This run uses the IHP SG13G2 PDK with a modified .lib file. The gates' delay, capacitance and power values were changed, so the results differ from those of the original IHP SG13G2. The other PDK files (.lef, .gds, wire RC) are unchanged.

`src/rtl/seq_det_pkg.sv`:
```
// Shared types and defaults for the time-shared "111" detector scheduler.
`timescale 1ns/1ps
package seq_det_pkg;

  localparam int NREQ_DEF  = 4;
  localparam int WIDTH_DEF = 8;

  typedef enum logic [1:0] {
    IDLE  = 2'd0,
    SHIFT = 2'd1,
    DRAIN = 2'd2,
    DONE  = 2'd3
  } sched_state_e;

  typedef enum logic [1:0] {
    S0 = 2'd0,
    S1 = 2'd1,
    S2 = 2'd2
  } core_state_e;

endpackage

```
`src/rtl/seq_det_sched_if.sv`:
```
// Requester-side bus of seq_det_sched: requests/words in, grant and result out.
`timescale 1ns/1ps
interface seq_det_sched_if import seq_det_pkg::*; #(
  parameter int NREQ  = NREQ_DEF,
  parameter int WIDTH = WIDTH_DEF,
  parameter int CNTW  = $clog2(WIDTH + 1),
  parameter int IDW   = $clog2(NREQ)
);
  logic [NREQ-1:0]       req;
  logic [NREQ*WIDTH-1:0] data;
  logic [NREQ-1:0]       gnt;
  logic                  busy;
  logic                  done;
  logic [IDW-1:0]        done_id;
  logic [CNTW-1:0]       hit_cnt;

  modport master (output req, data, input gnt, busy, done, done_id, hit_cnt);
  modport slave  (input req, data, output gnt, busy, done, done_id, hit_cnt);
endinterface

```
`src/rtl/seq_det_core.sv`:
```
// Serial "111" detector with registered hit; SEQDET_OVERLAP_EN selects overlapping detection.
`timescale 1ns/1ps
module seq_det_core import seq_det_pkg::*; (
  input  logic clk,
  input  logic rst,
  input  logic clr,
  input  logic bit_vld,
  input  logic bit_in,
  output logic hit
);
  core_state_e state_r, state_s;
  logic        hit_r, hit_s;

  // Next state and hit; clr wins over a valid bit
  always_comb begin
    state_s = state_r;
    hit_s   = 1'b0;
    if (clr) begin
      state_s = S0;
    end else if (bit_vld) begin
      if (!bit_in) begin
        state_s = S0;
      end else begin
        case (state_r)
          S0: state_s = S1;
          S1: state_s = S2;
          S2: begin
            hit_s = 1'b1;
`ifdef SEQDET_OVERLAP_EN
            state_s = S2;
`else
            state_s = S0;
`endif
          end
          default: state_s = S0;
        endcase
      end
    end else begin
      state_s = state_r;
    end
  end

  // State and hit registers
  always_ff @(posedge clk or negedge rst) begin
    if (!rst) begin
      state_r <= S0;
      hit_r   <= 1'b0;
    end else begin
      state_r <= state_s;
      hit_r   <= hit_s;
    end
  end

  assign hit = hit_r;
endmodule

```
`src/rtl/seq_det_sched.sv`:
```
// Round-robin scheduler sharing one seq_det_core among NREQ requesters.
// Build option: SEQDET_OVERLAP_EN (overlapping detection inside the core).
`timescale 1ns/1ps
module seq_det_sched import seq_det_pkg::*; #(
  parameter int NREQ  = NREQ_DEF,
  parameter int WIDTH = WIDTH_DEF
) (
  input  logic           clk,
  input  logic           rst,
  seq_det_sched_if.slave bus
);
  localparam int CNTW = $clog2(WIDTH + 1);
  localparam int IDW  = $clog2(NREQ);
  localparam logic [CNTW-1:0] CNT_ONE  = CNTW'(1);
  localparam logic [CNTW-1:0] BIT_LAST = CNTW'(WIDTH - 1);
  localparam logic [NREQ-1:0] OH_ONE   = NREQ'(1);

  sched_state_e     state_r, state_s;
  logic [IDW-1:0]   last_r, id_r, done_id_r, pick_s, cand_s;
  logic             found_s, grant_s, gnt_en_s, bit_vld_s, finish_s;
  logic             core_hit_s, done_r;
  logic [WIDTH-1:0] shreg_r, word_s;
  logic [WIDTH-1:0] words_s [NREQ];
  logic [CNTW-1:0]  bit_idx_r, hits_r, hit_cnt_r;

  for (genvar g = 0; g < NREQ; g++) begin : g_word
    assign words_s[g] = bus.data[g*WIDTH +: WIDTH];
  end

  // Round-robin pick: first set req searching upward from last+1 with wrap
  always_comb begin
    found_s = 1'b0;
    pick_s  = '0;
    cand_s  = '0;
    for (int k = 1; k <= NREQ; k++) begin
      cand_s = IDW'((int'(last_r) + k) % NREQ);
      if (!found_s && bus.req[cand_s]) begin
        found_s = 1'b1;
        pick_s  = cand_s;
      end else begin
        found_s = found_s;
      end
    end
    word_s = words_s[pick_s];
  end

  // Scheduler next-state and control strobes
  always_comb begin
    state_s   = state_r;
    grant_s   = 1'b0;
    bit_vld_s = 1'b0;
    finish_s  = 1'b0;
    case (state_r)
      IDLE: begin
        if (found_s) begin
          grant_s = 1'b1;
          state_s = SHIFT;
        end else begin
          state_s = IDLE;
        end
      end
      SHIFT: begin
        bit_vld_s = 1'b1;
        if (bit_idx_r == BIT_LAST) begin
          state_s = DRAIN;
        end else begin
          state_s = SHIFT;
        end
      end
      DRAIN: begin
        finish_s = 1'b1;
        state_s  = DONE;
      end
      DONE:    state_s = IDLE;
      default: state_s = IDLE;
    endcase
  end

  // Scheduler state register
  always_ff @(posedge clk or negedge rst) begin
    if (!rst) begin
      state_r <= IDLE;
    end else begin
      state_r <= state_s;
    end
  end

  // gnt is decoded in the grant cycle itself so the word is captured on that edge
  assign gnt_en_s = grant_s & rst;

  // Word shifter, hit counter, arbiter pointer and result registers
  always_ff @(posedge clk or negedge rst) begin
    if (!rst) begin
      shreg_r   <= '0;
      bit_idx_r <= '0;
      hits_r    <= '0;
      id_r      <= '0;
      last_r    <= IDW'(NREQ - 1);
      done_r    <= 1'b0;
      done_id_r <= '0;
      hit_cnt_r <= '0;
    end else begin
      if (gnt_en_s) begin
        shreg_r   <= word_s;
        bit_idx_r <= '0;
        id_r      <= pick_s;
        last_r    <= pick_s;
      end else if (bit_vld_s) begin
        shreg_r   <= {shreg_r[WIDTH-2:0], 1'b0};
        bit_idx_r <= bit_idx_r + CNT_ONE;
      end
      if (gnt_en_s) begin
        hits_r <= '0;
      end else if ((bit_vld_s || finish_s) && core_hit_s) begin
        hits_r <= hits_r + CNT_ONE;
      end
      done_r <= finish_s;
      // The last bit's hit arrives in DRAIN, so fold it in directly
      if (finish_s) begin
        hit_cnt_r <= hits_r + (core_hit_s ? CNT_ONE : '0);
        done_id_r <= id_r;
      end
    end
  end

  seq_det_core u_core (
    .clk     (clk),
    .rst     (rst),
    .clr     (gnt_en_s),
    .bit_vld (bit_vld_s),
    .bit_in  (shreg_r[WIDTH-1]),
    .hit     (core_hit_s)
  );

  assign bus.gnt     = gnt_en_s ? (OH_ONE << pick_s) : '0;
  assign bus.busy    = rst & ((state_r != IDLE) | grant_s);
  assign bus.done    = done_r;
  assign bus.done_id = done_id_r;
  assign bus.hit_cnt = hit_cnt_r;
endmodule

```
`src/flat_wrapper.sv`:
```
// flat-port wrapper written by rule: the top's interface ports become plain ports
module seq_det_sched_flat import seq_det_pkg::*;
#(
  parameter int NREQ  = NREQ_DEF,
  parameter int WIDTH = WIDTH_DEF
)
  (clk, rst, bus_req, bus_data, bus_gnt, bus_busy, bus_done, bus_done_id, bus_hit_cnt);
  seq_det_sched_if #(.NREQ(NREQ), .WIDTH(WIDTH)) bus_i ();
  input  logic clk;
  input  logic rst;
  input wire logic [$bits(bus_i.req)-1:0] bus_req;
  input wire logic [$bits(bus_i.data)-1:0] bus_data;
  output wire logic [$bits(bus_i.gnt)-1:0] bus_gnt;
  output wire logic [$bits(bus_i.busy)-1:0] bus_busy;
  output wire logic [$bits(bus_i.done)-1:0] bus_done;
  output wire logic [$bits(bus_i.done_id)-1:0] bus_done_id;
  output wire logic [$bits(bus_i.hit_cnt)-1:0] bus_hit_cnt;
  assign bus_i.req = bus_req;
  assign bus_i.data = bus_data;
  assign bus_gnt = bus_i.gnt;
  assign bus_busy = bus_i.busy;
  assign bus_done = bus_i.done;
  assign bus_done_id = bus_i.done_id;
  assign bus_hit_cnt = bus_i.hit_cnt;
  seq_det_sched #(.NREQ(NREQ), .WIDTH(WIDTH)) u_core (.clk(clk), .rst(rst), .bus(bus_i));
endmodule
```
`config.mk`:
```
export PLATFORM = ihp-sg13g2
export DESIGN_NAME = seq_det_sched_flat
export DESIGN_NICKNAME = d
export VERILOG_FILES = /design/src/rtl/seq_det_pkg.sv /design/src/rtl/seq_det_sched_if.sv /design/src/rtl/seq_det_core.sv /design/src/rtl/seq_det_sched.sv /design/src/flat_wrapper.sv
export SDC_FILE = /design/constraint.sdc
export NUM_CORES = 1
export LEC_CHECK = 0
export ABC_AREA = 1
export ABC_CLOCK_PERIOD_IN_PS = 3200
export BUFFER_PORTS_ARGS = -buffer_cell sg13g2_buf_1
export CAP_MARGIN = 10
export CORE_ASPECT_RATIO = 1.2
export CORE_MARGIN = 20
export CORE_UTILIZATION = 48
export CTS_CLUSTER_DIAMETER = 150
export DETAILED_ROUTE_END_ITERATION = 8
export GPL_TIMING_DRIVEN = 0
export LIB_FILES = /design/modified/sg13g2_stdcell_typ_1p20V_25C.lib
export PLACE_DENSITY = 0.77
export SLEW_MARGIN = 25
export SYNTH_ARGS = -nofsm -noshare
export SYNTH_HDL_FRONTEND = slang
export SYNTH_SLANG_ARGS = --single-unit
```
`constraint.sdc`:
```
create_clock -name clk -period 3.2 [get_ports clk]
set_input_delay 0.16 -clock clk [delete_from_list [all_inputs] [get_ports clk]]
set_output_delay 0.16 -clock clk [all_outputs]
set_load 0.03 [all_outputs]
```
`ihp-sg13g2_excerpts/config.mk`:
```
# Excerpt of ihp-sg13g2/config.mk
# The design's config.mk overrides what is set with ?=.
export DONT_USE_CELLS += \
sg13g2_lgcp_1 \
sg13g2_sighold \
sg13g2_slgcp_1 \
sg13g2_dfrbp_2
export IO_PLACER_V ?= Metal2
export IO_PLACER_H ?= Metal3
export CORE_MARGIN ?= 17.5
export PLACE_DENSITY ?= 0.65
export MIN_ROUTING_LAYER    ?= Metal2
export MAX_ROUTING_LAYER    ?= Metal5
```
`ihp-sg13g2_excerpts/tech.lef`:
```
# Excerpt of ihp-sg13g2/lef/sg13g2_tech.lef
LAYER Metal1
  TYPE ROUTING ;
  DIRECTION HORIZONTAL ;
  PITCH 0.42 ;
  WIDTH 0.16 ;
END Metal1
LAYER Metal2
  TYPE ROUTING ;
  DIRECTION VERTICAL ;
  PITCH 0.48 ;
  WIDTH 0.20 ;
END Metal2
LAYER Metal3
  TYPE ROUTING ;
  DIRECTION HORIZONTAL ;
  PITCH 0.42 ;
  WIDTH 0.20 ;
END Metal3
LAYER Metal4
  TYPE ROUTING ;
  DIRECTION VERTICAL ;
  PITCH 0.48 ;
  WIDTH 0.20 ;
END Metal4
LAYER Metal5
  TYPE ROUTING ;
  DIRECTION HORIZONTAL ;
  PITCH 0.42 ;
  WIDTH 0.20 ;
END Metal5
# Excerpt of ihp-sg13g2/lef/sg13g2_stdcell.lef
SITE CoreSite
  CLASS CORE ;
  SIZE 0.48 BY 3.78 ;
END CoreSite
```
`ihp-sg13g2_excerpts/setRC.tcl`:
```
# Excerpt of ihp-sg13g2/setRC.tcl
# kohm/um and pF/um, for estimates until the routed wires are extracted.
set_layer_rc -layer Metal2 -resistance 2.53519E-03 -capacitance 1.69121E-04
set_layer_rc -layer Metal3 -resistance 1.54329E-03 -capacitance 1.82832E-04
set_layer_rc -layer Metal4 -resistance 6.31424E-04 -capacitance 1.66454E-04
set_layer_rc -layer Metal5 -resistance 6.84051E-04 -capacitance 8.57431E-05
set_wire_rc -signal -resistance 2.07259E-03 -capacitance 1.73072E-04
set_wire_rc -clock -resistance 2.48603E-03 -capacitance 1.44812E-04
```
`ihp-sg13g2_excerpts/modified/cells.lib`:
```
/* modified .lib: these are not the original PDK's values */
/* An excerpt, not the whole library; the values are the modified ones that the flow read. Cells:
   for some kinds of gate, the type with the most total area after synthesis (run 1). It also covers
   part of the worst setup path after synthesis (run 1). Some of that path's arcs have their delay
   table, with only the index points near the path's slews and loads. The other tables are samples,
   cut to their first index points. Everything else is left out. */
/* /design/modified/sg13g2_stdcell_typ_1p20V_25C.lib (modified) */
library (sg13g2_stdcell_typ_1p20V_25C) {
  delay_model : table_lookup;
  capacitive_load_unit (1,pf);
  leakage_power_unit : "1pW";
  time_unit : "1ns";
  voltage_unit : "1V";
  nom_voltage : 1.2;
  power_lut_template (POWER_7x7ds1) {
    variable_1 : input_transition_time;
    variable_2 : total_output_net_capacitance;
  }
  lu_table_template (TIMING_DELAY_7x7ds1) {
    variable_1 : input_net_transition;
    variable_2 : total_output_net_capacitance;
  }
  power_lut_template (passive_POWER_7x1ds1) {
    variable_1 : input_transition_time;
  }
  cell (sg13g2_a21oi_1) {
    area : 9.072;
    cell_leakage_power : 195.756;
    pin (Y) {
      direction : "output";
      function : "!((A1*A2)+B1)";
      timing () {
        related_pin : "A1";
        timing_sense : negative_unate;
        timing_type : combinational;
        cell_rise (TIMING_DELAY_7x7ds1) {
          index_1 ("0.0186, 0.0966");
          index_2 ("0.001, 0.0234, 0.039");
          values ( \
            "0.0544158, 0.207295, 0.311734", \
            "0.0842714, 0.244948, 0.349878" \
          );
        }
      }
    }
    pin (A1) {
      direction : "input";
      capacitance : 0.00409893;
      rise_capacitance : 0.00406085;
      fall_capacitance : 0.00413701;
    }
    pin (A2) {
      direction : "input";
      capacitance : 0.00414731;
      rise_capacitance : 0.00421032;
      fall_capacitance : 0.0040843;
    }
    pin (B1) {
      direction : "input";
      capacitance : 0.00391447;
      rise_capacitance : 0.00401037;
      fall_capacitance : 0.00381859;
    }
  }
  cell (sg13g2_and2_1) {
    area : 9.072;
    cell_leakage_power : 163.756;
    pin (X) {
      direction : "output";
      function : "(A*B)";
      timing () {
        related_pin : "A";
        timing_sense : positive_unate;
        timing_type : combinational;
        cell_rise (TIMING_DELAY_7x7ds1) {
          index_1 ("0.0186, 0.0966");
          index_2 ("0.001, 0.0234");
          values ( \
            "0.0576788, 0.117521", \
            "0.0856839, 0.146373" \
          );
        }
      }
    }
    pin (A) {
      direction : "input";
      capacitance : 0.00325448;
      rise_capacitance : 0.00325679;
      fall_capacitance : 0.00325215;
    }
    pin (B) {
      direction : "input";
      capacitance : 0.00324623;
      rise_capacitance : 0.00331456;
      fall_capacitance : 0.00317791;
    }
  }
  cell (sg13g2_buf_16) {
    area : 45.36;
    pin (X) {
      direction : "output";
      function : "A";
      timing () {
        related_pin : "A";
        timing_sense : positive_unate;
        timing_type : combinational;
        cell_rise (TIMING_DELAY_7x7ds1) {
          index_1 ("0.0186, 0.0966");
          index_2 ("0.001, 0.3744");
          values ( \
            "0.0722008, 0.167625", \
            "0.120757, 0.217721" \
          );
        }
      }
    }
    pin (A) {
      direction : "input";
      capacitance : 0.0194369;
      rise_capacitance : 0.0197628;
      fall_capacitance : 0.019111;
    }
  }
  cell (sg13g2_buf_8) {
    area : 23.5872;
    cell_leakage_power : 824.301;
    pin (X) {
      direction : "output";
      function : "A";
    }
    pin (A) {
      direction : "input";
      capacitance : 0.00976499;
      rise_capacitance : 0.00992809;
      fall_capacitance : 0.0096019;
    }
  }
  cell (sg13g2_dfrbpq_1) {
    area : 48.9888;
    cell_leakage_power : 479.885;
    pin (Q) {
      direction : "output";
      function : "IQ";
      timing () {
        related_pin : "CLK";
        timing_sense : non_unate;
        timing_type : rising_edge;
        cell_rise (TIMING_DELAY_7x7ds1) {
          index_1 ("0.0186, 0.0966, 0.174");
          index_2 ("0.001, 0.0234");
          values ( \
            "0.161001, 0.228203", \
            "0.199699, 0.267493", \
            "0.226139, 0.293807" \
          );
        }
      }
    }
    pin (CLK) {
      direction : "input";
      capacitance : 0.00293586;
      rise_capacitance : 0.00314751;
      fall_capacitance : 0.00268893;
      internal_power () {
        rise_power (passive_POWER_7x1ds1) {
          index_1 ("0.0186, 0.0966");
          values ( \
            "0.0112677, 0.0108737" \
          );
        }
      }
    }
    pin (D) {
      direction : "input";
      capacitance : 0.0015048;
      rise_capacitance : 0.0014941;
      fall_capacitance : 0.0015155;
    }
    pin (RESET_B) {
      direction : "input";
      capacitance : 0.00539186;
      rise_capacitance : 0.00540239;
      fall_capacitance : 0.00538308;
    }
    ff (IQ,IQN) {
      clear : "RESET_B'";
      clocked_on : "CLK";
      next_state : "D";
    }
  }
  cell (sg13g2_inv_1) {
    area : 5.4432;
    cell_leakage_power : 114.036;
    pin (Y) {
      direction : "output";
      function : "!(A)";
      timing () {
        related_pin : "A";
        timing_sense : negative_unate;
        timing_type : combinational;
        cell_fall (TIMING_DELAY_7x7ds1) {
          index_1 ("0.0186, 0.0966");
          index_2 ("0.001, 0.0234, 0.039");
          values ( \
            "0.0244571, 0.0887423, 0.131128", \
            "0.0488116, 0.144955, 0.191243" \
          );
        }
      }
      internal_power () {
        related_pin : "A";
        rise_power (POWER_7x7ds1) {
          index_1 ("0.0186, 0.0966, 0.174");
          index_2 ("0.001, 0.0234");
          values ( \
            "0.000971757, 0.00124962", \
            "0.000971469, 0.00109494", \
            "0.0010889, 0.0010593" \
          );
        }
      }
    }
    pin (A) {
      direction : "input";
      capacitance : 0.00352696;
      rise_capacitance : 0.00359062;
      fall_capacitance : 0.00346332;
    }
  }
  cell (sg13g2_nand2_1) {
    area : 7.2576;
    cell_leakage_power : 87.7452;
    pin (Y) {
      direction : "output";
      function : "!(A*B)";
    }
    pin (A) {
      direction : "input";
      capacitance : 0.00424232;
      rise_capacitance : 0.00430363;
      fall_capacitance : 0.004181;
    }
    pin (B) {
      direction : "input";
      capacitance : 0.00437784;
      rise_capacitance : 0.00455116;
      fall_capacitance : 0.00420449;
    }
  }
  cell (sg13g2_nand2_2) {
    area : 10.8864;
    pin (Y) {
      direction : "output";
      function : "!(A*B)";
      timing () {
        related_pin : "B";
        timing_sense : negative_unate;
        timing_type : combinational;
        cell_rise (TIMING_DELAY_7x7ds1) {
          index_1 ("0.0186, 0.0966");
          index_2 ("0.001, 0.0468");
          values ( \
            "0.0241204, 0.0885182", \
            "0.0477972, 0.130834" \
          );
        }
      }
    }
    pin (A) {
      direction : "input";
      capacitance : 0.00821968;
      rise_capacitance : 0.0083558;
      fall_capacitance : 0.00808357;
    }
    pin (B) {
      direction : "input";
      capacitance : 0.0083983;
      rise_capacitance : 0.0087499;
      fall_capacitance : 0.00804671;
    }
  }
  cell (sg13g2_nor2_1) {
    area : 7.2576;
    cell_leakage_power : 112.776;
    pin (Y) {
      direction : "output";
      function : "!(A+B)";
      internal_power () {
        related_pin : "B";
        rise_power (POWER_7x7ds1) {
          index_1 ("0.0186, 0.0966");
          index_2 ("0.001, 0.0234");
          values ( \
            "0.00148145, 0.00175854", \
            "0.00142613, 0.00159055" \
          );
        }
      }
    }
    pin (A) {
      direction : "input";
      capacitance : 0.00349678;
      rise_capacitance : 0.00346401;
      fall_capacitance : 0.00352956;
    }
    pin (B) {
      direction : "input";
      capacitance : 0.00335692;
      rise_capacitance : 0.00344169;
      fall_capacitance : 0.00327214;
    }
  }
  cell (sg13g2_nor2b_1) {
    area : 9.072;
    pin (Y) {
      direction : "output";
      function : "!(A+!B_N)";
      timing () {
        related_pin : "A";
        timing_sense : negative_unate;
        timing_type : combinational;
        cell_fall (TIMING_DELAY_7x7ds1) {
          index_1 ("0.0186, 0.0966, 0.174");
          index_2 ("0.001, 0.0234, 0.039");
          values ( \
            "0.0157427, 0.053073, 0.0779119", \
            "0.031017, 0.0862474, 0.113244", \
            "0.0392265, 0.110988, 0.142685" \
          );
        }
      }
    }
    pin (A) {
      direction : "input";
      capacitance : 0.003362;
      rise_capacitance : 0.00344699;
      fall_capacitance : 0.00327702;
    }
    pin (B_N) {
      direction : "input";
      capacitance : 0.00260582;
      rise_capacitance : 0.00264055;
      fall_capacitance : 0.0025711;
    }
  }
  cell (sg13g2_o21ai_1) {
    area : 9.072;
    cell_leakage_power : 187.427;
    pin (Y) {
      direction : "output";
      function : "!((A1+A2)*B1)";
      timing () {
        related_pin : "A1";
        timing_sense : negative_unate;
        timing_type : combinational;
        cell_rise (TIMING_DELAY_7x7ds1) {
          index_1 ("0.0186, 0.0966, 0.174");
          index_2 ("0.001, 0.0234, 0.039");
          values ( \
            "0.0581521, 0.194555, 0.287956", \
            "0.082953, 0.222748, 0.316395", \
            "0.0990791, 0.246876, 0.340865" \
          );
        }
      }
    }
    pin (A1) {
      direction : "input";
      capacitance : 0.00357384;
      rise_capacitance : 0.00367203;
      fall_capacitance : 0.00347566;
    }
    pin (A2) {
      direction : "input";
      capacitance : 0.00354104;
      rise_capacitance : 0.00373919;
      fall_capacitance : 0.00334288;
    }
    pin (B1) {
      direction : "input";
      capacitance : 0.00340221;
      rise_capacitance : 0.0034976;
      fall_capacitance : 0.00330682;
    }
  }
  cell (sg13g2_xnor2_1) {
    area : 14.5152;
    cell_leakage_power : 186.976;
    pin (Y) {
      direction : "output";
      function : "!(A^B)";
      timing () {
        related_pin : "A";
        timing_sense : non_unate;
        timing_type : combinational;
        cell_rise (TIMING_DELAY_7x7ds1) {
          index_1 ("0.0186, 0.0966, 0.174");
          index_2 ("0.001, 0.0234, 0.039");
          values ( \
            "0.0582038, 0.199464, 0.295691", \
            "0.0876734, 0.233884, 0.330501", \
            "0.105981, 0.263613, 0.361064" \
          );
        }
      }
    }
    pin (A) {
      direction : "input";
      capacitance : 0.00820781;
      rise_capacitance : 0.00825627;
      fall_capacitance : 0.00815936;
    }
    pin (B) {
      direction : "input";
      capacitance : 0.00742893;
      rise_capacitance : 0.00746003;
      fall_capacitance : 0.00739783;
    }
  }
}
```
The following results are with the modified .lib, not the original.
# == Use of the excerpt's cells after synthesis (run 1) ==
# synth_cells_by_type
cell_type,count,area_um2
dfrbpq_1,32,1567.6
nor2_1,52,377.4
inv_1,62,337.5
o21ai_1,19,172.4
buf_8,5,117.9
nor2b_1,13,117.9
nand2_1,13,94.3
a21oi_1,10,90.7
buf_16,2,90.7
xnor2_1,4,58.1
nand2_2,2,21.8
and2_1,2,18.1
other types (13),79,886.9
all cells,295,3951.5

# == Worst setup path after synthesis (run 1), arc by arc ==
# Ideal clock, no wire load.
# synth_launch
path_kind,register to output
launch_clock_arrival_ns,0.0000
# synth_path_arcs
cell_type,pins,edges,input_slew_ns,load_cap_pF,arc_delay_ns,t_out_ns
dfrbpq_1,CLK->Q,rise->rise,0.0000,0.0198,0.2079,0.2079
buf_16,A->X,rise->rise,0.0918,0.0824,0.1389,0.3469
nor2b_1,A->Y,rise->fall,0.0480,0.0067,0.0328,0.3796
nor2_2,A->Y,fall->rise,0.0247,0.0199,0.0707,0.4503
nand2_2,B->Y,rise->fall,0.0713,0.0175,0.0869,0.5372
nand2_2,B->Y,fall->rise,0.0692,0.0109,0.0561,0.5932
nand2_1,A->Y,rise->fall,0.0437,0.0063,0.0601,0.6534
nor2b_2,B_N->Y,fall->fall,0.0517,0.0096,0.0698,0.7232
buf_8,A->X,fall->fall,0.0240,0.0360,0.1006,0.8238
buf_8,A->X,fall->fall,0.0376,0.0532,0.1168,0.9406
nor2_1,A->Y,fall->rise,0.0462,0.0076,0.0646,1.0052
inv_1,A->Y,rise->fall,0.0655,0.0066,0.0599,1.0650
nor2_1,B->Y,fall->rise,0.0433,0.0300,0.1564,1.2214
# synth_capture
t_arrival_ns,1.2214
t_required_ns,3.0400
path_slack_ns,1.8186

The following results are with the modified .lib, not the original.
==> impl_metrics.yaml, run 1 <==
run_status:
  status: "complete, no violations"
setup_path:
  crit_path_start_kind: "flop"
  critPathMaxStageDelay_ns: 0.39
  setup.worst_path.class: "reg -> out"
  end_kind: "output pin"
  crit_path_top_delay_cell: "buf_1"
  critPathArrivalTime_ns: 2.76
  crit_path_cell_trace: "buf_16 -> buf_1 -> nor2_1 -> nor3_1 -> nor2_2 -> nor2b_1 -> nor2_2 -> nor2_1 -> nor2b_2 -> buf_8 -> buf_1 -> buf_8 -> buf_1 -> nor2_1 -> inv_1 -> nor2_1 -> buf_1"
  crit_fanout: 8
  cp.required_ns: 3.04
global_routing:
  antenna_found_initial: 0
  track_usage_pct: 6.030
  grt_overflow_total: 0
  grt_max_degree: 9
  grt_pass1_vias: 1998
  grt_pass1_wl_um: 11800
sta:
  slew_headroom_pct: 80.97
  skew_ns: 0.003752
  whs_ns: 0.1845
  fin_tns_setup_ns: 0
  tightest_slew_ns: 0.4771
  min_period_over_period_pct: 91.31
  finalHoldViolations: 0
  clock.fmax_mhz: 342.2
  rsz0062_at_grt: "false"
  finalCriticalPeriod_ns: 2.922
  drv_slew: 0
  drv_fanout: 0
  setup_violations: 0
die:
  start_util_pct: 50.65
  core-area_um2: 7802
  dieArea_um2: 17120
  num_tap_cells: 0
  row_count: 25
  chipWidth_um: 122.8
  die_h_um: 139.4
  ios: 50
detailed_routing:
  detail-route-antenna-nets: 0
  wl_metal4_um: 207
  drtIter0Drc: 65
  dr.max_layer_used: "Metal4"
  wire_per_inst_um: 19.27
  vias: 1969
  routed_wl_um: 7151
  post_drt_via_cell_ratio: 5.307
  route.metal3.wl_um: 2824
  first_pass_iters: 4
  wl_metal2_um: 4119
  post-route-drc-count: 0
pwr:
  p_leak_nw: 334.1
  p_per_area_nw_per_um2: 480.3
  vdd_drop_max_mv: 6.305
final_layout:
  drive_gt1_share_pct: 12.94
  fin_nets: 411
  antenna_cells: 0
  syn_to_final_growth_pct: 15.61
  nFillCells: 445
clocking:
  clk_pin_slew_worst_paths_ns: 0.05
  numCtsBuffers: 9
  h-tree-depth: 3
  clk_latency_ns: 0.30
  cts_resized: 0
  cts_hold_buffers: 0
  cts_setup_buffers: 0
  clockBufferDepth: 2
  clkSinkCount: 32
  cts-root-buf: "buf_4"
  cts_tree: "done"
synthesis:
  syn_nets: 333
  synth.largest_area_cell: "dfrbpq_1"
  ys_seq_area_share_pct: 39.67
  synth_area_um2: 3952
  synthDistinctLibCells: 25
  yosys-top-cells-area: "dfrbpq_1 40%, nor2_1 9.6%, inv_1 8.5%"
  synth_cells: 295
  syn_area_per_cell_um2: 13.40
  yosys_warnings: 1
  synth-seq-cells: 32
  synth_top_area_share_pct: 39.67
hold_path:
  worstHoldPathType: "in -> reg"
place:
  numPortBuffers: 49
  dpl.hpwl_um: 6020
  gp_congestion: 0.5383
run:
  cap_viol_max_count: 0
[cell type report]
class,instances,area [um2],share of cell area (%)
clock buffer,9,130.6,2.859
timing repair buffer,67,486.3,10.64
multi-input combinational,190,1776,38.88
inverter,63,372.0,8.141
buffer,10,235.9,5.163
sequential,32,1568,34.31
[placed cells by master (no fill, tap or decap), types with 3 or more instances in the layout]
cell      instances
nand2_1          13
nor3_1           35
nor3_2           10
nand3_1           3
nor2b_1          13
o21ai_1          19
dfrbpq_1         32
nor2_2           11
buf_8             5
buf_1            67
buf_2             3
xnor2_1           4
nor2_1           52
a21oi_1          10
a22oi_1           8
buf_4             9
nor2b_2           3
inv_1            62
[final timing paths]
path | start | to | slack [ns] | cells after the start
worst max-delay path | u_core.last_r[0] | bus_gnt[0] | 0.28 | 17
worst min-delay path | bus_data[28] | u_core.shreg_r[4] | 0.18 | 6
worst max register to register | u_core.last_r[0] | u_core.shreg_r[0] | 0.70 | 16
worst min register to register | u_core.bus.hit_cnt[1] | u_core.bus.hit_cnt[1] | 0.30 | 2
max in group asynchronous | rst | u_core.shreg_r[2] | 2.10 | 4
min in group asynchronous | rst | u_core.bus.done_id[0] | 0.33 | 2
[registers in the layout, indices dropped and copies added, names as in the netlist]
register,cells
u_core.shreg_r,8
u_core.bit_idx_r,4
u_core.bus.hit_cnt,4
u_core.hits_r,4
u_core.bus.done_id,2
u_core.id_r,2
u_core.last_r,2
u_core.state_r,2
u_core.u_core.state_r,2
u_core.bus.done,1
u_core.u_core.hit,1
[worst max-delay path, delay by kind of cell (launching register included)]
| family | cells | cell delay [ns] |
|---|---|---|
| AND/OR/NAND/NOR | 9 | 0.62 |
| buffers and inverters | 8 | 1.60 |
| flip-flops | 1 | 0.23 |
[per-stage QoR]
| step | cells | instance area [um2] | util, % | power, mW | setup WS [ns] |
|---|---|---|---|---|---|
| after floorplan | 295 | 3952 | - | 1.742 | 1.819 |
| after global placement | 344 | 4307 | 55.21 | 1.918 | 0.9899 |
| after detailed placement | 362 | 4438 | 56.88 | 2.012 | 0.5997 |
| after CTS | 371 | 4569 | 58.56 | 2.205 | 0.2639 |
| after global routing | 371 | 4569 | 58.56 | 2.344 | 0.06887 |
| final | 371 | 4569 | 58.56 | 2.194 | 0.2781 |
[synthesized netlist by cell type]
master,instances
a21o_1,1
a21oi_1,10
a22oi_1,8
and2_1,2
buf_16,2
buf_2,3
buf_8,5
dfrbpq_1,32
inv_1,62
inv_16,1
nand2_1,13
nand2_2,2
nand2b_1,1
nand2b_2,1
nand3_1,3
nor2_1,52
nor2_2,11
nor2b_1,13
nor2b_2,3
nor3_1,35
nor3_2,10
nor4_2,1
o21ai_1,19
xnor2_1,4
xor2_1,1
[power breakdown]
| part | internal [mW] | switching [mW] |
|---|---|---|
| Sequential | 0.773 | 0.0758 |
| Combinational | 0.461 | 0.690 |
| Clock | 0.105 | 0.0884 |
| Total | 1.34 | 0.855 |
[kinds of logic after synthesis]
kind of cell	Yosys count	synth area share, %
buffers and inverters	73	15.38
XOR/XNOR	5	1.837
AND/OR/NAND/NOR	147	33.93
AO/OA/AOI/OAI	38	9.176
flip-flops	32	39.67
[layer usage]
metal,vias up,GRT usage [%]
Metal1,1099,-
Metal2,827,16.30
Metal3,43,8.840
Metal4,0,0
Metal5,-,0
Note: power is estimated with default switching activity, not from simulation.
==> inputs of run 2 (changes only) <==
- CORE_UTILIZATION: 48 -> 62
- CTS_BUF_LIST: default -> sg13g2_buf_8
- PLACE_DENSITY: 0.77 -> 0.94
The following results are with the modified .lib, not the original.
==> impl_metrics.yaml, run 2 (synthesized netlist as in run 1, its figures left out) <==
die:
  num_tap_cells: 0
  chipWidth_um: 112.9
  row_count: 22
  start_util_pct: 65.56
  ios: 50
  die_h_um: 127.5
  core-area_um2: 6027
  dieArea_um2: 14390
sta:
  slew_headroom_pct: 81.12
  fin_tns_setup_ns: 0
  rsz0062_at_grt: "false"
  skew_ns: 0.002268
  setup_violations: 0
  clock.fmax_mhz: 352.3
  finalHoldViolations: 0
  drv_slew: 0
  min_period_over_period_pct: 88.71
  drv_fanout: 0
  finalCriticalPeriod_ns: 2.839
  tightest_slew_ns: 0.4734
setup_path:
  crit_path_start_kind: "flop"
  cp.required_ns: 3.04
  cp.buffers_inverters: 8
  end_kind: "output pin"
  crit_path_top_delay_cell: "buf_1"
  cp_top_family: "buffers and inverters"
  crit_path_cell_trace: "buf_16 -> buf_1 -> nor2_1 -> nor3_1 -> nor2_2 -> nor2b_1 -> nor2_2 -> nor2_1 -> nor2b_2 -> buf_8 -> buf_1 -> buf_8 -> buf_1 -> nor2_1 -> inv_1 -> nor2_1 -> buf_1"
  critPathArrivalTime_ns: 2.68
  crit_fanout: 8
  setup.worst_path.class: "reg -> out"
  critPathMaxStageDelay_ns: 0.39
clocking:
  cts_hold_buffers: 0
  h-tree-depth: 3
  clockBufferDepth: 2
  cts_resized: 0
  cts_setup_buffers: 0
  clk_pin_slew_worst_paths_ns: 0.03
  cts-root-buf: "buf_8"
  numCtsBuffers: 9
  clk_latency_ns: 0.23
  cts_tree: "done"
  clkSinkCount: 32
run_status:
  status: "complete, no violations"
final_layout:
  layout_common_cells: "67 x buf_1, 62 x inv_1, 52 x nor2_1"
  largest_reg_flops: 8
  fin_util_pct: 77.15
  syn_to_final_growth_pct: 17.68
  postLayoutCellArea_um2: 4650
  drive_gt1_share_pct: 12.94
  antenna_cells: 0
  final_common_cell: "buf_1"
  fin_nets: 411
  regMostFlops: "u_core.shreg_r"
pwr:
  power_mw: 2.346
  p_per_area_nw_per_um2: 504.6
  p_leak_nw: 167.9
  vdd_drop_max_mv: 6.175
place:
  numPortBuffers: 49
  dpl.hpwl_um: 6196
  gp_congestion: 0.5440
  placed_cell_area_um2: 4438
detailed_routing:
  wl_metal2_um: 3898
  post_drt_via_cell_ratio: 5.733
  first_pass_iters: 4
  detail-route-antenna-nets: 0
  wire_per_inst_um: 20.53
  routed_wl_um: 7617
  vias: 2127
  drtIter0Drc: 94
  wl_metal4_um: 785
  route.metal3.wl_um: 2932
  post-route-drc-count: 0
global_routing:
  grt_overflow_total: 0
  track_usage_pct: 7.819
  grt_max_degree: 9
  grt_pass1_wl_um: 12300
  grt_pass1_vias: 2096
  antenna_found_initial: 0
hold_path:
  worstHoldPathType: "in -> reg"
run:
  cap_viol_max_count: 0
==> run 2: cell type report <==
cell class / instances / area [um2]
repair buffers: 67 / 486.3
flip-flops and latches: 32 / 1568
inverters: 63 / 372.0
multi-input cells: 190 / 1776
fillers: 265 / 1377
plain buffers: 10 / 235.9
clock buffers: 9 / 212.3
==> run 2: worst paths after layout <==
path                                         end  depth (start not counted)  slack, ns                  start
setup reg to reg               u_core.shreg_r[5]                         16       0.70       u_core.last_r[0]
hold / removal                 u_core.shreg_r[4]                          6       0.26           bus_data[28]
min in group asynchronous      u_core.u_core.hit                          2       0.37                    rst
setup / recovery                      bus_gnt[0]                         17       0.36       u_core.last_r[0]
hold reg to reg            u_core.bus.done_id[0]                          2       0.31  u_core.bus.done_id[0]
max in group asynchronous       u_core.hits_r[2]                          4       2.04                    rst
==> run 2: power by group <==
| group | internal, mW | switching, mW | total, mW |
|---|---|---|---|
| logic | 0.461 | 0.705 | 1.17 |
| registers | 0.775 | 0.0815 | 0.857 |
| clock network | 0.211 | 0.113 | 0.324 |
==> run 2: per-layer routing <==
layer / vias to the layer above / GRT usage [%] / part of all wire (%)
Metal5: - / 0 / 0
Metal4: 0 / 1.295 / 10
Metal3: 128 / 10.25 / 38
Metal2: 890 / 21.40 / 51
Metal1: 1109 / - / -
==> run 2: through the flow <==
step / setup WS, ns / instances / hold slack [ns]
2_1_floorplan: 1.819 / 295 / 0.2599
3_3_place_gp: 1.012 / 344 / 0.2826
3_5_place_dp: 0.6031 / 362 / 0.2956
4_1_cts: 0.3397 / 371 / 0.2451
5_1_grt: 0.1346 / 371 / 0.2659
6_report: 0.3613 / 371 / 0.2560
==> run 2: worst min-delay path, stage by stage <==
cell and delay [ns]:
buf_1 0.07, inv_1 0.04, nor3_1 0.03, nor2_1 0.04, nor2b_1 0.07, o21ai_1 0.04
==> inputs of run 3 (changes only) <==
- ABC_AREA: 1 -> default
- CORE_UTILIZATION: 62 -> 59
The following results are with the modified .lib, not the original.
==> impl_metrics.yaml, run 3 <==
run_status:
  status: "complete, no violations"
clocking:
  numCtsBuffers: 9
  clockBufferDepth: 2
  clkSinkCount: 32
  cts_tree: "done"
  cts_setup_buffers: 0
  cts_hold_buffers: 0
  clk_latency_ns: 0.23
  clk_pin_slew_worst_paths_ns: 0.03
  cts-root-buf: "buf_8"
  cts_resized: 0
  h-tree-depth: 3
sta:
  drv_fanout: 0
  tightest_slew_ns: 0.3319
  fin_tns_setup_ns: 0
  whs_ns: 0.2147
  finalHoldViolations: 0
  min_period_over_period_pct: 67.34
  skew_ns: 0.002311
  setup_violations: 0
  drv_slew: 0
  setup_slack_ns: 1.045
  clock.fmax_mhz: 464.0
  finalCriticalPeriod_ns: 2.155
  rsz0062_at_grt: "false"
  slew_headroom_pct: 86.76
detailed_routing:
  post-route-drc-count: 0
  post_drt_via_cell_ratio: 6.124
  wl_metal2_um: 3340
  wl_metal4_um: 303
  drtIter0Drc: 98
  route.metal3.wl_um: 2591
  first_pass_iters: 4
  dr.max_layer_used: "Metal4"
  detail-route-antenna-nets: 0
  routed_wl_um: 6235
  vias: 1525
  wire_per_inst_um: 25.04
pwr:
  vdd_drop_max_mv: 3.107
  p_per_area_nw_per_um2: 395.5
  p_leak_nw: 142.8
  power_mw: 1.521
final_layout:
  nFillCells: 204
  largest_reg_flops: 8
  final_common_cell: "buf_1"
  drive_gt1_share_pct: 6.827
  layout_common_cells: "64 x buf_1, 32 x dfrbpq_1, 26 x nand2_1"
  antenna_cells: 0
  fin_nets: 289
  regMostFlops: "u_core.shreg_r"
  syn_to_final_growth_pct: 20.26
  postLayoutCellArea_um2: 3845
hold_path:
  worstHoldPathType: "in -> reg"
  hp-start: "bus_data[20]"
setup_path:
  setup.worst_path.class: "in -> out"
  end_kind: "output pin"
  cp.required_ns: 3.04
  critPathArrivalTime_ns: 2.00
  crit_path_cell_trace: "buf_1 -> buf_1 -> buf_1 -> inv_1 -> or4_1 -> buf_2 -> buf_8 -> buf_1 -> nor2_1 -> and2_1 -> buf_1"
  worstReg2RegStart: "u_core.last_r[1]"
  critPathMaxStageDelay_ns: 0.33
  crit_path_start_kind: "input pin"
  crit_path_top_delay_cell: "buf_1"
  cp_common_cell: "buf_1"
  startpoint: "rst"
  cp_top_family: "buffers and inverters"
  crit_fanout: 8
  cp.buffers_inverters: 8
synthesis:
  synth_ff_type: "dfrbpq_1"
  ys_seq_area_share_pct: 49.04
  ys_top_cells_by_count: "32 x dfrbpq_1, 26 x nand2_1, 15 x nor2_1, 14 x mux2_1"
  synth_area_um2: 3197
  syn_nets: 218
  synthDistinctLibCells: 29
  yosys_warnings: 1
  syn_area_per_cell_um2: 17.76
  synth_cells: 180
  synth_top_area_share_pct: 49.04
  yosys-top-cells-area: "dfrbpq_1 49%, mux2_1 7.9%, nand2_1 5.9%"
  synth.most_common_cell: "dfrbpq_1"
  synth-seq-cells: 32
  synth.largest_area_cell: "dfrbpq_1"
global_routing:
  grt_overflow_total: 0
  antenna_found_initial: 0
  grt_max_degree: 9
  grt_pass1_wl_um: 9907
  grt_pass1_vias: 1500
  track_usage_pct: 7.252
die:
  dieArea_um2: 12930
  chipWidth_um: 107.2
  ios: 50
  num_tap_cells: 0
  start_util_pct: 63.38
  die_h_um: 120.6
  row_count: 20
  core-area_um2: 5044
place:
  dpl.hpwl_um: 5009
  numPortBuffers: 49
  preCtsSetupSlack_ns: 1.019
  placed_cell_area_um2: 3632
  gp_congestion: 0.5823
run:
  cap_viol_max_count: 0
==> run 3: per-layer routing <==
metal   up-vias  GRT usage, %
Metal1      796             -
Metal2      684         20.16
Metal3       45         10.05
Metal4        0             0
Metal5        -             0
==> run 3: cells by family (layout without fill, tap and decap cells) <==
kind of cell              Yosys count  in the layout  synth area share [%]
AOI/OAI and AO/OA                  28             28                 9.305
xor gates and xnor gates           12             12                 5.448
buffers and inverters              16             85                 5.051
DFF                                32             32                 49.04
muxes                              16             16                 10.33
and+or+nand+nor                    76             76                 20.83
==> run 3: worst paths after layout <==
kind / end / slack (ns) / depth (start not counted)
min: u_core.shreg_r[4] / 0.21 / 4
max reg2reg: u_core.shreg_r[5] / 1.55 / 9
max in group asynchronous: u_core.bus.hit_cnt[2] / 2.08 / 4
min reg2reg: u_core.bus.hit_cnt[2] / 0.29 / 2
max: bus_gnt[3] / 1.04 / 11
min in group asynchronous: u_core.hits_r[3] / 0.35 / 2
==> run 3: area by class of cell <==
type	instances	area, um2	share of cell area [%]
Buffer	10	128.8	3.351
Clock buffer	9	212.3	5.521
Timing Repair Buffer	60	435.5	11.33
Sequential cell	32	1568	40.77
Inverter	6	32.66	0.8495
Multi-Input combinational cell	132	1468	38.18
==> run 3: stage by stage <==
| step | instances | utilization [%] |
|---|---|---|
| 2_1_floorplan | 180 | - |
| 3_3_place_gp | 229 | 70.43 |
| 3_5_place_dp | 240 | 72.01 |
| 4_1_cts | 249 | 76.22 |
| 5_1_grt | 249 | 76.22 |
| 6_report | 249 | 76.22 |
==> run 3: worst register-to-register path, stage by stage, from the launching register on <==
cell      delay [ns]
dfrbpq_1        0.26
nand3b_1        0.12
nand3_1         0.10
nand3_1         0.07
buf_4           0.20
buf_8           0.15
buf_1           0.30
mux2_1          0.22
nand2_1         0.05
nand2_1         0.04
==> run 3: report_power, final <==
group / internal [mW] / total [mW] / switching [mW]
sequential: 0.736 / 0.818 / 0.0816
combinational: 0.159 / 0.381 / 0.222
clock: 0.211 / 0.322 / 0.111
